[src/rtl/imem_loader_pkg.sv]
// Shared types and constants for the instruction-memory program loader.
package imem_loader_pkg;

  localparam int WORD_W         = 32;
  localparam int BYTES_PER_WORD = 4;

  typedef enum logic [2:0] {
    ST_IDLE  = 3'd0,
    ST_RECV  = 3'd1,
    ST_WRITE = 3'd2,
    ST_DONE  = 3'd3,
    ST_ERR   = 3'd4
  } state_e;

  function automatic logic [WORD_W-1:0] wrap_add(input logic [WORD_W-1:0] a,
                                                 input logic [WORD_W-1:0] b);
    return a + b;
  endfunction

endpackage

[src/rtl/imem_loader_byte_packer.sv]
// Collects little-endian bytes into a 32-bit word; word_next includes the byte
// being accepted this cycle so the caller can latch a complete word immediately.
module byte_packer
  import imem_loader_pkg::*;
(
  input  logic              clock,
  input  logic              reset,
  input  logic              clear,
  input  logic              accept,
  input  logic [7:0]        in_byte,
  output logic              word_full,
  output logic [WORD_W-1:0] word_next
);

  logic [1:0]        idx_q, idx_d;
  logic [WORD_W-1:0] word_q, word_d;

  // next byte index and assembly contents
  always_comb begin
    idx_d  = idx_q;
    word_d = word_q;
    if (clear) begin
      idx_d  = 2'd0;
      word_d = {WORD_W{1'b0}};
    end else if (accept) begin
      word_d[{idx_q, 3'b000} +: 8] = in_byte;
      idx_d                        = idx_q + 2'd1;
    end else begin
      idx_d  = idx_q;
      word_d = word_q;
    end
    word_full = accept && !clear && (idx_q == 2'(BYTES_PER_WORD - 1));
    word_next = word_d;
  end

  // packer state registers
  always_ff @(posedge clock or posedge reset) begin
    if (reset) begin
      idx_q  <= 2'd0;
      word_q <= {WORD_W{1'b0}};
    end else begin
      idx_q  <= idx_d;
      word_q <= word_d;
    end
  end

endmodule

[src/rtl/imem_loader.sv]
// Streams bytes into instruction memory one word at a time, holding the core
// until the requested number of words has been written.
module imem_loader
  import imem_loader_pkg::*;
#(
  parameter logic [WORD_W-1:0] BASE_ADDR = 32'd0,
  parameter int                MAX_WORDS = 256
) (
  input  logic              clock,
  input  logic              reset,
  input  logic              start,
  input  logic [31:0]       prog_len,
  input  logic              in_valid,
  input  logic [7:0]        in_data,
  output logic              in_ready,
  output logic [31:0]       WriteReg,
  output logic [31:0]       WriteData,
  output logic              RegWrite,
  output logic              cpu_hold,
  output logic              load_done,
  output logic              load_err,
  output logic [31:0]       checksum
);

  localparam logic [2:0] IDLE  = ST_IDLE;
  localparam logic [2:0] RECV  = ST_RECV;
  localparam logic [2:0] WRITE = ST_WRITE;
  localparam logic [2:0] DONE  = ST_DONE;
  localparam logic [2:0] ERR   = ST_ERR;

  localparam logic [WORD_W-1:0] MAX_WORDS_W = WORD_W'(MAX_WORDS);

  logic [2:0]        state_q, state_d;
  logic [WORD_W-1:0] prog_len_q, prog_len_d;
  logic [WORD_W-1:0] count_q, count_d;
  logic [WORD_W-1:0] addr_q, addr_d;
  logic [WORD_W-1:0] wdata_q, wdata_d;
  logic [WORD_W-1:0] checksum_q, checksum_d;
  logic              in_ready_q, in_ready_d;
  logic              regwrite_q, regwrite_d;
  logic              hold_q, hold_d;
  logic              done_q, done_d;
  logic              err_q, err_d;

  logic              start_ok_s;
  logic              accept_s;
  logic              word_full_s;
  logic [WORD_W-1:0] packed_word_s;

  assign start_ok_s = start && ((state_q == IDLE) || (state_q == DONE) || (state_q == ERR));
  assign accept_s   = in_valid && in_ready_q;

  byte_packer u_packer (
    .clock     (clock),
    .reset     (reset),
    .clear     (start_ok_s),
    .accept    (accept_s),
    .in_byte   (in_data),
    .word_full (word_full_s),
    .word_next (packed_word_s)
  );

  // FSM next state, counters and checksum
  always_comb begin
    state_d    = state_q;
    prog_len_d = prog_len_q;
    count_d    = count_q;
    addr_d     = addr_q;
    wdata_d    = wdata_q;
    checksum_d = checksum_q;
    case (state_q)
      IDLE, DONE, ERR: begin
        if (start_ok_s) begin
          prog_len_d = prog_len;
          count_d    = 32'd0;
          addr_d     = BASE_ADDR;
          checksum_d = 32'd0;
          if (prog_len == 32'd0) begin
            state_d = DONE;
          end else if (prog_len > MAX_WORDS_W) begin
            state_d = ERR;
          end else begin
            state_d = RECV;
          end
        end else begin
          state_d = state_q;
        end
      end
      RECV: begin
        if (word_full_s) begin
          state_d = WRITE;
          wdata_d = packed_word_s;
        end else begin
          state_d = RECV;
        end
      end
      WRITE: begin
        checksum_d = wrap_add(checksum_q, wdata_q);
        addr_d     = addr_q + 32'd1;
        count_d    = count_q + 32'd1;
        if ((count_q + 32'd1) == prog_len_q) begin
          state_d = DONE;
        end else begin
          state_d = RECV;
        end
      end
      default: begin
        state_d = IDLE;
      end
    endcase
    // outputs are registered versions of the next-state decode
    in_ready_d = (state_d == RECV);
    regwrite_d = (state_d == WRITE);
    done_d     = (state_d == DONE);
    err_d      = (state_d == ERR);
    hold_d     = (state_d != DONE);
  end

  // loader state and registered outputs
  always_ff @(posedge clock or posedge reset) begin
    if (reset) begin
      state_q    <= IDLE;
      prog_len_q <= 32'd0;
      count_q    <= 32'd0;
      addr_q     <= BASE_ADDR;
      wdata_q    <= 32'd0;
      checksum_q <= 32'd0;
      in_ready_q <= 1'b0;
      regwrite_q <= 1'b0;
      hold_q     <= 1'b1;
      done_q     <= 1'b0;
      err_q      <= 1'b0;
    end else begin
      state_q    <= state_d;
      prog_len_q <= prog_len_d;
      count_q    <= count_d;
      addr_q     <= addr_d;
      wdata_q    <= wdata_d;
      checksum_q <= checksum_d;
      in_ready_q <= in_ready_d;
      regwrite_q <= regwrite_d;
      hold_q     <= hold_d;
      done_q     <= done_d;
      err_q      <= err_d;
    end
  end

  assign in_ready  = in_ready_q;
  assign WriteReg  = addr_q;
  assign WriteData = wdata_q;
  assign RegWrite  = regwrite_q;
  assign cpu_hold  = hold_q;
  assign load_done = done_q;
  assign load_err  = err_q;
  assign checksum  = checksum_q;

endmodule
[config.mk]
export PLATFORM = ihp-sg13g2
export DESIGN_NAME = imem_loader
export DESIGN_NICKNAME = d
export VERILOG_FILES = /design/src/rtl/imem_loader_pkg.sv /design/src/rtl/imem_loader_byte_packer.sv /design/src/rtl/imem_loader.sv
export SDC_FILE = /design/constraint.sdc
export NUM_CORES = 1
export LEC_CHECK = 0
export BUFFER_PORTS_ARGS = -buffer_cell sg13g2_buf_2
export CORE_ASPECT_RATIO = 0.5
export CORE_MARGIN = 20
export CORE_UTILIZATION = 50
export CTS_CLUSTER_DIAMETER = 30
export DETAILED_ROUTE_END_ITERATION = 8
export PLACE_DENSITY = 0.81
export SYNTH_ARGS = -nofsm -noshare
export SYNTH_HDL_FRONTEND = slang
export SYNTH_SLANG_ARGS = --single-unit
[constraint.sdc]
create_clock -name clock -period 7.2 [get_ports clock]
set_input_delay 1.44 -clock clock [delete_from_list [all_inputs] [get_ports clock]]
set_output_delay 1.44 -clock clock [all_outputs]
set_load 0.02 [all_outputs]
### After elaboration in Yosys (flattened, before gate mapping)

Cells that the tools add are included.

| storage, ports and cells | value |
|---|---|
| bits in registers | 202 |
| bits of input ports | 44 |
| output and inout bits | 101 |
| logic and storage cells | 63 |

| operators by class | value |
|---|---|
| $add $sub $neg | 5 |
| order comparisons | 1 |
| equality and inequality tests | 12 |
| shift-type cells | 2 |
| mux-type cells | 15 |
| reductions and logical operators | 15 |

Operators by type and width:

| kind | number |
|---|---|
| $pmux W32 S2 | 3 |
| $mux W32 | 3 |
| $add A32 B1 Y32 const B | 2 |
| $add A32 B32 Y32 | 1 |
| $bwmux W32 | 1 |
| $eq A32 B32 Y1 | 1 |
| $gt A32 B9 Y1 const B | 1 |
| $logic_not A32 Y1 | 1 |
| $shift A8 B7 Y32 const A | 1 |
| $shiftx A8 B7 Y32 | 1 |
| $eq A3 B2 Y1 const B | 4 |
| $mux W3 | 3 |
| $pmux W3 S3 | 1 |
| $mux W2 | 4 |
| $neg A5 Y7 | 1 |
| $eq A3 B1 Y1 const B | 2 |
| $eq A3 B3 Y1 const B | 2 |
| $reduce_and A2 Y1 | 3 |
| $logic_and A1 B1 Y1 | 4 |
| $reduce_bool A2 Y1 | 2 |
| $logic_not A3 Y1 | 1 |
| $ne A3 B2 Y1 const B | 1 |
| $reduce_or A3 Y1 | 1 |
| $add A2 B1 Y2 const B | 1 |
| 4 further kinds | 5 |

### Depth between registers and ports, before layout

Gate-level depths: netlist of run 1.

| logic depth | value |
|---|---|
| depth after elaboration | 10 |
| gate-level depth with buffers | 17 |
| gate-level depth less buffers | 12 |

### Hierarchy

Synthesis of run 1 repeated with hierarchy kept, for this count alone.

| unflattened totals | value |
|---|---|
| cells, all modules | 1307 |
| area, all modules | 20995.2 um^2 |

Modules (own cells, without submodules):

| module | instances | cells each | area each (um^2) | sequential area each (um^2) |
|---|---|---|---|---|
| imem_loader | 1 | 1171 | 18206.5 | 8181.1 |
| byte_packer | 1 | 136 | 2788.7 | 1665.6 |

### Worst setup path before layout of run 1

No wires, ideal clock.

| path | value |
|---|---|
| kind | in2reg |
| from | input in_valid |
| to | register wdata_q[15], in the netlist WriteData[15] |
| setup time | 0.123 ns |
| arrival | 2.451 ns |
| data required time | 7.077 ns |
| path slack | 4.627 ns |
| stages | 7 |
| buffers on the path | 3 |
| cells stage by stage | nand3_1 -> or2_1 -> buf_1 -> nor4_1 -> buf_1 -> buf_1 -> mux2_1 |

| on the way | value |
|---|---|
| cells in the longest elaborated chain, start to end | 4 |
| elaborated cells on any way between the ends | 6 |
| those cells by class | 2 x mux; 4 x reduce/logical |

RTL lines:

| item | RTL line | text |
|---|---|---|
| start, declared | imem_loader.sv:13 | `input logic in_valid,` |
| $logic_and A1 B1 Y1 (*) | imem_loader.sv:51 | `assign accept_s = in_valid && in_ready_q;` |
| $logic_and A1 B1 Y1 (2 in a row) | imem_loader_byte_packer.sv:32 | `word_full = accept && !clear && (idx_q == 2'(BYTES_PER_WORD - 1));` |
| $reduce_and A2 Y1 (no line) | -- |  |
| end signal, assigned | imem_loader.sv:138 | `wdata_q <= wdata_d;` |
| end, declared | imem_loader.sv:37 | `logic [WORD_W-1:0] wdata_q, wdata_d;` |

Every way passes the cells marked *; elsewhere a longest branch is shown, timed or not.
A chain may end at the register's enable or synchronous reset.

### Worst setup path in the final report of run 1

| path | value |
|---|---|
| from | input in_valid |
| to | register wdata_q[2], in the netlist WriteData[2] |

The elaborated chain is that of the path after synthesis.

==> qor.csv, run 1 <==
metric;value;unit
status;finished clean;
vias in the first global route;9844;
Mapped Cells;1310;
area grow syn2layout;18.5;%
Fin Setup TNS;0;ps
core area;40300;sq um
die area;60600;sq um
PostCTS Resize Cnt;0;
setup bufs post-CTS;0;
leakage;1170;nW
largest fanout on the critical path;8;
Slew Viols, Final;0;
initial antenna violation count;0;
router iterations before antenna repair;4;
Top Usage Layer GRT;Metal2;
initial drt markers;726;
CP Class;in2reg;
most common library cells after synthesis;dfrbpq_1 (201), o21ai_1 (192), nand2_1 (128);
PwrDens;155;nW/um^2
hold path startpoint;WriteReg[31]$_DFFE_PP0P_;
DIE WIDTH;329;um
H-tree Lvls;3;
RD Place Congestion;0.470;
Synth area leaders;dfrbpq_1 (47%), o21ai_1 (8.4%), mux2_1 (7.0%);
Clk pin slew, worst setup/hold paths;20;ps
CTS Root Cell;buf_16;
Metal4 usage;0.323;%
Seq/Total Area, Yosys;47.3;%
Worst path max stage delay;530;ps
wire per inst;29.1;um
DRC viols;0;
Tot GR Track Use;9.41;%
Mapped Area;20800;sq um
CP required;7330;ps
Util after Layout;61.3;%
worst r2r src;count_q[2]$_DFFE_PP0P_;
worst skew pair latency;260;ps
worst reg2reg endpoint;cpu_hold$_DFF_PP1_;
Worst path most repeated cell;buf_1;
Avg Cell Area, Syn;15.9;sq um
biggest area consumer among synthesized cells;dfrbpq_1;
CP cell instances;buf_2 > nand3_1 > or2_1 > nor4_1 > buf_1 > buf_1 > mux2_1;
area fraction of the dominant cell type after synthesis;47.3;%
Critical Path AT;3130;ps
Tightest Pin Transition;759;ps
fin crit share;41.5;%
worst reg2reg path depth;12;
vias per cell;6.79;
syn_nets;1354;
Metal3 Usage GRT;12.8;%
Rel. slew slack;69.7;%
Critical Path End Type;flip-flop;
share of cells above drive strength 1;14.6;%
Layout Skew;6.61;ps
Fmax achieved;334;MHz
synthesized flop and latch total;201;
Inserted Diodes;0;
via count;10300;
CTS Buf Count;48;
endpoints failing hold;0;
Hold Path Depth;1;
Synth Warn #;1;
minimum clock period;2990;ps
largest net degree at the start of global routing;9;
Clock Path Buffers;3;
Critical-path top delay cell;nor4_1;
top_reg_cell synth;dfrbpq_1;
Hold Path Class;reg2reg;
CTS sink count;201;
CTS Hold Bufs;0;
cell with the most instances after synthesis;dfrbpq_1;
r2r setup slk;4240;ps
detailed placer's ending HPWL;33100;um
grt ovf;0;
Yosys cell types;32;
ANT nets after route;0;
fillers;1917;
setup repair after global routing missed its margin;no;
clock tree from TritonCTS;built;
DRT Wirelength;44200;um
Max Cap Viol;0;
Metal2 GRT Util;26.1;%
IO buf count;144;
Tapcells;0;
Hold EP;WriteReg[31]$_DFFE_PP0P_;
CP Launch Type;primary input;
first-pass GRT wire length;69100;um
final-stage net count;1534;
Peak VDD IR;2400;uV
max-fanout violation count;0;
Final setup viols;0;
die height;184;um
IO Count;145;
Rows;37;
Initial Util;51.7;%
## cells in the final DEF (no fill, tap or decap), types with 44 or more instances in the layout
cell,instances
inv_1,49
buf_2,144
buf_1,104
o21ai_1,192
and2_1,44
nand2_1,128
mux2_1,80
nor2_1,71
dfrbpq_1,201
a21oi_1,81
buf_16,55
nand3_1,49
## sequential cells by signal, indices dropped and copies added, names as in the netlist, 2 cells and up
signal           count
prog_len_q          32
state_q              2
u_packer.idx_q       2
WriteData           32
count_q             32
checksum            32
u_packer.word_q     32
WriteReg            32
## through the flow
step / total power, W / hold WS [ps] / setup slack (ps) / instance area [sq um] / std cells
3_5_place_dp: 0.00220 / 284 / 3990 / 21900 / 1440
6_report: 0.00384 / 293 / 4210 / 24700 / 1518
3_3_place_gp: 0.00218 / 282 / 4110 / 21900 / 1440
5_1_grt: 0.00394 / 327 / 3980 / 24700 / 1518
4_1_cts: 0.00383 / 293 / 4250 / 24700 / 1518
2_1_floorplan: 0.00208 / 283 / 2140 / 20800 / 1310
## where the power goes
group / total (W) / switching, W / internal [W]
registers: 0.00177 / 0.0000761 / 0.00170
clock network: 0.00163 / 0.000452 / 0.00118
logic: 0.000428 / 0.000227 / 0.000201
## metal layers
metal   wire length [um]  up-vias
Metal5                32        -
Metal3             16700      476
Metal1                 -     5052
Metal4              2570        5
Metal2             24900     4771
## how the worst max path moves through the flow
| stage | startpoint | endpoint | slack (ps) | cells after the start |
|---|---|---|---|---|
| final | in_valid | WriteData[2]$_DFFE_PP0P_ | 4210 | 7 |
| after global routing | count_q[2]$_DFFE_PP0P_ | cpu_hold$_DFF_PP1_ | 3980 | 12 |
| after global placement | in_valid | WriteData[4]$_DFFE_PP0P_ | 4110 | 7 |
| after detailed placement | in_valid | WriteData[4]$_DFFE_PP0P_ | 3990 | 7 |
| after CTS | in_valid | WriteData[2]$_DFFE_PP0P_ | 4250 | 7 |
| after floorplan | reset | RegWrite$_DFF_PP0_ | 2140 | 1 |
## worst max-delay path, delay by kind of cell
kind	cells	cell delay (ps)
buffers and inverters	3	600
multiplexers	1	210
AND/OR/NAND/NOR	3	880
## cell families after synthesis
group / share of synthesized area [%]
DFF: 47.3
xor gates and xnor gates: 4.60
and+or+nand+nor: 20.0
AOI/OAI and AO/OA: 15.3
buffers and inverters: 5.83
muxes: 6.97
## cell type report
type	count	area [sq um]	area share, %
clock buffers	61	2640	10.7
clock inverters	17	131	0.529
inverters	45	245	0.992
multi-input cells	946	9770	39.6
flip-flops and latches	201	9850	39.9
repair buffers	248	2060	8.35
Power figures use the tool's default switching activity.
==> run 2, diff against run 1 <==
- ABC_AREA: not set -> 1
- PLACE_DENSITY: 0.81 -> 0.85
- clock period: 7.2 -> 2.6 ns (I/O delays scaled with it)
==> run 2 against run 1 <==
The flow now finishes with violations (negative setup slack). Non-clock buffer count up 277. Combinational power rose to 3.1 times the previous value. Clock-buffer cell count up 3. Critical path depth up 36. Area after synthesis down 11%. Cell count up 17%. First-iteration DRC count up 50%. Register-to-register slack worse by 4800 ps. Sequential power rose to 2.9 times the previous value. Worst hold slack worse by 2.4 ps. Power rose to 2.8 times the previous value. Die area down 8.9%. Largest cell class unchanged.
==> qor.csv, run 2 <==
metric;value;unit;change
minimum clock period;3190;ps;
Rel. slew slack;82.8;%;+13 points
CP Class;reg2reg;;
Initial Util;51.6;%;-0.11 points
DRC viols;0;;unchanged
Seq/Total Area, Yosys;52.9;%;+5.6 points
PwrDens;424;nW/um^2;+170%
r2r setup slk;-590;ps;-4830 ps
initial drt markers;1086;;+50%
worst reg2reg endpoint;WriteReg[31]$_DFFE_PP0P_;;
Total Power;0.0108;W;+180%
ANT nets after route;0;;unchanged
Clock Path Buffers;3;;unchanged
Avg Cell Area, Syn;15.3;sq um;-3.6%
CTS Root Cell;buf_8;;
Critical Path AT;3350;ps;+220 ps
Slew Viols, Final;0;;unchanged
design area;25400;sq um;+2.7%
Final setup viols;26;;+26
setup repair after global routing missed its margin;yes;;
router iterations before antenna repair;4;;unchanged
DRT Wirelength;51400;um;+16%
Critical-path top delay cell;dfrbpq_2;;
detailed placer's ending HPWL;30200;um;-9.0%
area grow syn2layout;36.3;%;
Metal4 wire length;7250;um;+180%
worst r2r src;WriteReg[2]$_DFFE_PP0P_;;
Peak VDD IR;11000;uV;+360%
max-fanout violation count;0;;unchanged
fin crit share;123;%;
via count;11500;;+11%
Fin Setup TNS;-6870;ps;-6870 ps
Mapped Area;18600;sq um;-11%
core area;36100;sq um;-10%
worst setup path startpoint;WriteReg[2]$_DFFE_PP0P_;;
Yosys cell types;30;;-6.3%
Rows;35;;-5.4%
first-pass GRT wire length;74600;um;+7.9%
DRT Metal2 WL;27000;um;+8.6%
commonest non-fill, non-tap cell in the layout;buf_1;;
biggest area consumer among synthesized cells;dfrbpq_1;;
Tightest Pin Transition;431;ps;-328 ps
cell count after placement;1489;;+3.4%
vias per cell;6.45;;-5.0%
top_reg_cell synth;dfrbpq_1;;
grt ovf;0;;unchanged
CTS Hold Bufs;0;;unchanged
storage element area;9860;sq um;+0.15%
leakage;908;nW;-23%
fillers;1430;;-25%
die height;176;um;-4.3%
Synth Warn #;1;;unchanged
cell with the most instances after synthesis;nand2_1;;
clock tree from TritonCTS;built;;
CP Launch Type;flip-flop;;
endpoints failing hold;0;;unchanged
area fraction of the dominant cell type after synthesis;52.9;%;+5.6 points
Hold Path Class;reg2reg;;
failing checks;negative setup slack;;
synthesized flop and latch total;201;;unchanged
IO buf count;144;;unchanged
Post-DP Area;20900;sq um;-4.6%
worst reg2reg path depth;43;;+31
final-stage net count;1794;;+17%
vias in the first global route;10400;;+6.0%
Critical Path End Type;flip-flop;;
die area;55200;sq um;-8.9%
RD Place Congestion;0.477;;+1.4%
most common library cells after synthesis;nand2_1 (208), dfrbpq_1 (201), o21ai_1 (171);;
Synth area leaders;dfrbpq_1 (53%), o21ai_1 (8.3%), nand2_1 (8.1%);;
syn_nets;1258;;-7.1%
DIE WIDTH;313;um;-4.8%
Mapped Cells;1214;;-7.3%
initial antenna violation count;0;;unchanged
IO Count;145;;unchanged
Clk pin slew, worst setup/hold paths;30;ps;about the same
status;finished, violations left;;
multi-input logic area;7720;sq um;-21%
Metal3 wire length;17100;um;+2.4%
Worst path most repeated cell;nor2_2;;
leading cell types in the layout, fill and taps excluded;buf_1 (359), dfrbpq_1 (193), nand2_1 (172);;
Max Cap Viol;0;;unchanged
Worst Setup EP;WriteReg[31]$_DFFE_PP0P_;;
CP required;2760;ps;-4570 ps
Tot GR Track Use;11.3;%;+1.8 points
Layout Skew;7.99;ps;+1.38 ps
CTS Buf Count;49;;+2.1%
count of non-filler cells in the finished layout;1778;;+17%
H-tree Lvls;3;;unchanged
Tapcells;0;;unchanged
Fmax achieved;313;MHz;
largest net degree at the start of global routing;9;;unchanged
share of cells above drive strength 1;21.5;%;+6.9 points
Worst path max stage delay;200;ps;-330 ps
Inserted Diodes;0;;unchanged
worst skew pair latency;300;ps;+40 ps
Hold WS;291;ps;-2.43 ps
CTS sink count;201;;unchanged
Final WS setup;-591;ps;-4800 ps
largest fanout on the critical path;3;;-5
wire per inst;28.9;um;-0.73%
-- run 2: timing repair --
action	in CTS	in global routing
endpoints found under the setup margin	20	44
pin swaps	28	41
cloned	0	0
setup buffers	181	125
gates resized for setup	40	54
-- run 2: layout make-up --
cell class / instances / area share (%)
flip-flops and latches: 201 / 38.9
multi-input cells: 801 / 30.5
clock inverters: 15 / 0.436
clock buffers: 64 / 9.90
inverters: 172 / 3.96
repair buffers: 525 / 16.3
-- run 2: kinds of logic after synthesis --
kind of cell / after synthesis / synth area share [%]
flip-flops: 201 / 52.9
XOR/XNOR: 70 / 5.46
buffers and inverters: 212 / 6.91
multiplexers: 26 / 2.53
AO/OA/AOI/OAI: 253 / 12.5
AND/OR/NAND/NOR: 452 / 19.7
-- run 2: where the power goes --
part | switching, W | total, W | internal (W)
sequential | 0.000208 | 0.00508 | 0.00487
clock | 0.00126 | 0.00436 | 0.00309
combinational | 0.000843 | 0.00133 | 0.000486
total | 0.00232 | 0.0108 | 0.00845
-- run 2: per-stage QoR --
stage,util [%],worst slack (ps)
final,70.3,-591
after global routing,70.3,-859
after CTS,69.2,-273
after detailed placement,57.9,-275
after global placement,57.9,-64.0
after floorplan,-,-332
-- run 2: routing by layer --
layer	global-route usage (%)	vias to the layer above	part of all wire (%)
Metal1	-	5139	-
Metal2	32.2	5381	53
Metal3	13.3	947	33
Metal4	2.04	0	14
Metal5	0	-	0
-- run 2: worst min-delay path by stage --
stage,start,end,slack (ps),cells past startpoint
2_1_floorplan,count_q[11]$_DFFE_PP0P_,count_q[11]$_DFFE_PP0P_,270,2
3_3_place_gp,count_q[15]$_DFFE_PP0P_,count_q[15]$_DFFE_PP0P_,280,2
3_5_place_dp,count_q[19]$_DFFE_PP0P_,count_q[19]$_DFFE_PP0P_,280,2
4_1_cts,count_q[19]$_DFFE_PP0P_,count_q[19]$_DFFE_PP0P_,290,2
5_1_grt,count_q[19]$_DFFE_PP0P_,count_q[19]$_DFFE_PP0P_,310,2
6_report,count_q[19]$_DFFE_PP0P_,count_q[19]$_DFFE_PP0P_,290,2
-- run 2: critical path, delay by kind of cell, from the launching register on --
kind                   cells  cell delay (ps)
AO/OA/AOI/OAI              1              120
AND/OR/NAND/NOR           29             2130
flip-flops                 1              200
buffers and inverters     13              590
==> run 3, diff against run 2 <==
- ABC_AREA: 1 -> 0
- HOLD_SLACK_MARGIN: not set -> 0.03
- PLACE_DENSITY: 0.85 -> 0.84
- TNS_END_PERCENT: not set -> 50
==> run 3 against run 2 <==
The flow now finishes without violations. First-iteration DRC count fell by 11%. Critical path depth fell by 31. Fmax rose by 31%. Combinational power fell by 9.8%. Utilization fell by 8.5 points. Clock-buffer cell count fell by 1. Flip-flop and latch count did not move. Critical endpoint unchanged.
==> qor.csv, run 3 (same netlist as run 1, synthesis figures left out) <==
metric;value;unit;change
max-fanout violation count;0;;unchanged
Initial Util;51.7;%;+0.11 points
CP cell instances;and4_1 > and3_1 > and2_1 > and4_1 > nand3_1 > nor2_1 > and2_1 > nand4_1 > nor3_2 > nand3_1 > nand3_1 > o21ai_1;;
Clock Path Buffers;3;;unchanged
PwrDens;431;nW/um^2;+1.5%
Inserted Diodes;0;;unchanged
CP Launch Type;flip-flop;;
Fmax achieved;411;MHz;+31%
Critical Path AT;2570;ps;-780 ps
worst setup path startpoint;WriteReg[0]$_DFFE_PP0P_;;
Rel. slew slack;73.1;%;-9.7 points
via count;10600;;-7.5%
first-pass GRT wire length;69800;um;-6.4%
largest fanout on the critical path;8;;+5
design area;24900;sq um;-1.9%
Final setup viols;0;;-100%
area grow syn2layout;19.4;%;
hold path startpoint;u_packer.word_q[12]$_DFF_PP0_;;
die height;184;um;+4.5%
Hold EP;u_packer.word_q[12]$_DFF_PP0_;;
fin crit share;93.6;%;-29 points
Slew Viols, Final;0;;unchanged
endpoints failing hold;0;;unchanged
setup repair after global routing missed its margin;yes;;
Post-DP Area;22000;sq um;+5.4%
vias in the first global route;9979;;-4.4%
router iterations before antenna repair;5;;+1
H-tree Lvls;3;;unchanged
Worst path most repeated cell;nand3_1;;
leakage;1170;nW;+29%
Tightest Pin Transition;673;ps;+243 ps
Tot GR Track Use;9.49;%;-1.8 points
vias per cell;6.93;;+7.4%
Hold Path Depth;2;;unchanged
Rows;37;;+5.7%
grt ovf;0;;unchanged
leading cell types in the layout, fill and taps excluded;dfrbpq_1 (201), o21ai_1 (192), buf_2 (150);;
Layout Skew;7.00;ps;-0.991 ps
Hold Path Class;reg2reg;;
detailed placer's ending HPWL;33800;um;+12%
initial antenna violation count;0;;unchanged
Max Cap Viol;0;;unchanged
worst skew pair latency;260;ps;-40 ps
Critical-path top delay cell;nand4_1;;
Clk pin slew, worst setup/hold paths;20;ps;about the same
CP required;2730;ps;-30 ps
ANT nets after route;0;;unchanged
DRT Wirelength;45000;um;-12%
worst reg2reg path depth;12;;-72%
wire per inst;29.4;um;+1.7%
worst reg2reg endpoint;WriteReg[31]$_DFFE_PP0P_;;
DIE WIDTH;329;um;+5.0%
CP Class;reg2reg;;
Critical Path End Type;flip-flop;;
Peak VDD IR;5550;uV;-50%
Util after Layout;61.8;%;-8.5 points
IO Count;145;;unchanged
commonest non-fill, non-tap cell in the layout;dfrbpq_1;;
Tapcells;0;;unchanged
minimum clock period;2430;ps;-757 ps
DRC viols;0;;unchanged
RD Place Congestion;0.474;;-0.65%
status;finished clean;;
r2r setup slk;170;ps;+760 ps
largest net degree at the start of global routing;9;;unchanged
die area;60600;sq um;+9.7%
IO buf count;144;;unchanged
CTS Root Cell;buf_16;;
count of non-filler cells in the finished layout;1531;;-14%
initial drt markers;965;;-11%
Worst path max stage delay;280;ps;+80 ps
CTS Buf Count;49;;unchanged
share of cells above drive strength 1;15.2;%;-6.3 points
clock tree from TritonCTS;built;;
final-stage net count;1550;;-14%
worst r2r src;WriteReg[0]$_DFFE_PP0P_;;
core area;40300;sq um;+12%
cell count after placement;1452;;-2.5%
CTS sink count;201;;unchanged
## run 3: worst max-delay path, delay by kind of cell (launching register included)
family / cells / cell delay (ps)
compound gates: 1 / 60
simple gates: 11 / 2020
flops: 1 / 240
## run 3: area by class of cell
class	instances	area [sq um]
repair buffers	263	2190
flip-flops and latches	201	9850
fillers	1873	15400
inverters	45	247
clock buffers	63	2710
clock inverters	13	103
multi-input cells	946	9780
## run 3: what timing repair did
action	in CTS	in global routing
setup buffers	0	3
hold endpoints to repair	0	0
gates resized for setup	0	4
hold buffers	0	0
setup endpoints to repair	0	10
## run 3: layer usage
| metal | global-route usage (%) | wire length (um) |
|---|---|---|
| Metal5 | 0 | 64 |
| Metal3 | 12.8 | 17300 |
| Metal2 | 26.5 | 24800 |
| Metal4 | 0.330 | 2840 |
## run 3: how the worst max path moves through the flow
stage                                    end  slack (ps)  depth (start not counted)
CTS                      load_done$_DFF_PP0_          20                         12
global placement         load_done$_DFF_PP0_         220                         12
finish              WriteReg[31]$_DFFE_PP0P_         170                         12
detailed placement       load_done$_DFF_PP0_         130                         12
global route        WriteReg[31]$_DFFE_PP0P_         -50                         12
floorplan                 RegWrite$_DFF_PP0_         140                          1
## run 3: power by group
group / switching, W / internal [W] / total (W)
sequential: 0.000213 / 0.00470 / 0.00491
clock: 0.00125 / 0.00335 / 0.00460
combinational: 0.000635 / 0.000561 / 0.00120
total: 0.00210 / 0.00861 / 0.0107
## run 3: metrics by stage
step	hold slack, ps	worst slack, ps	TNS (ps)	total power, W
after floorplan	283	142	0	0.00575
after global placement	293	218	0	0.00605
after detailed placement	301	133	0	0.00611
after CTS	310	23.9	0	0.0107
after global routing	330	-45.9	-45.9	0.0110
final	311	165	0	0.0107
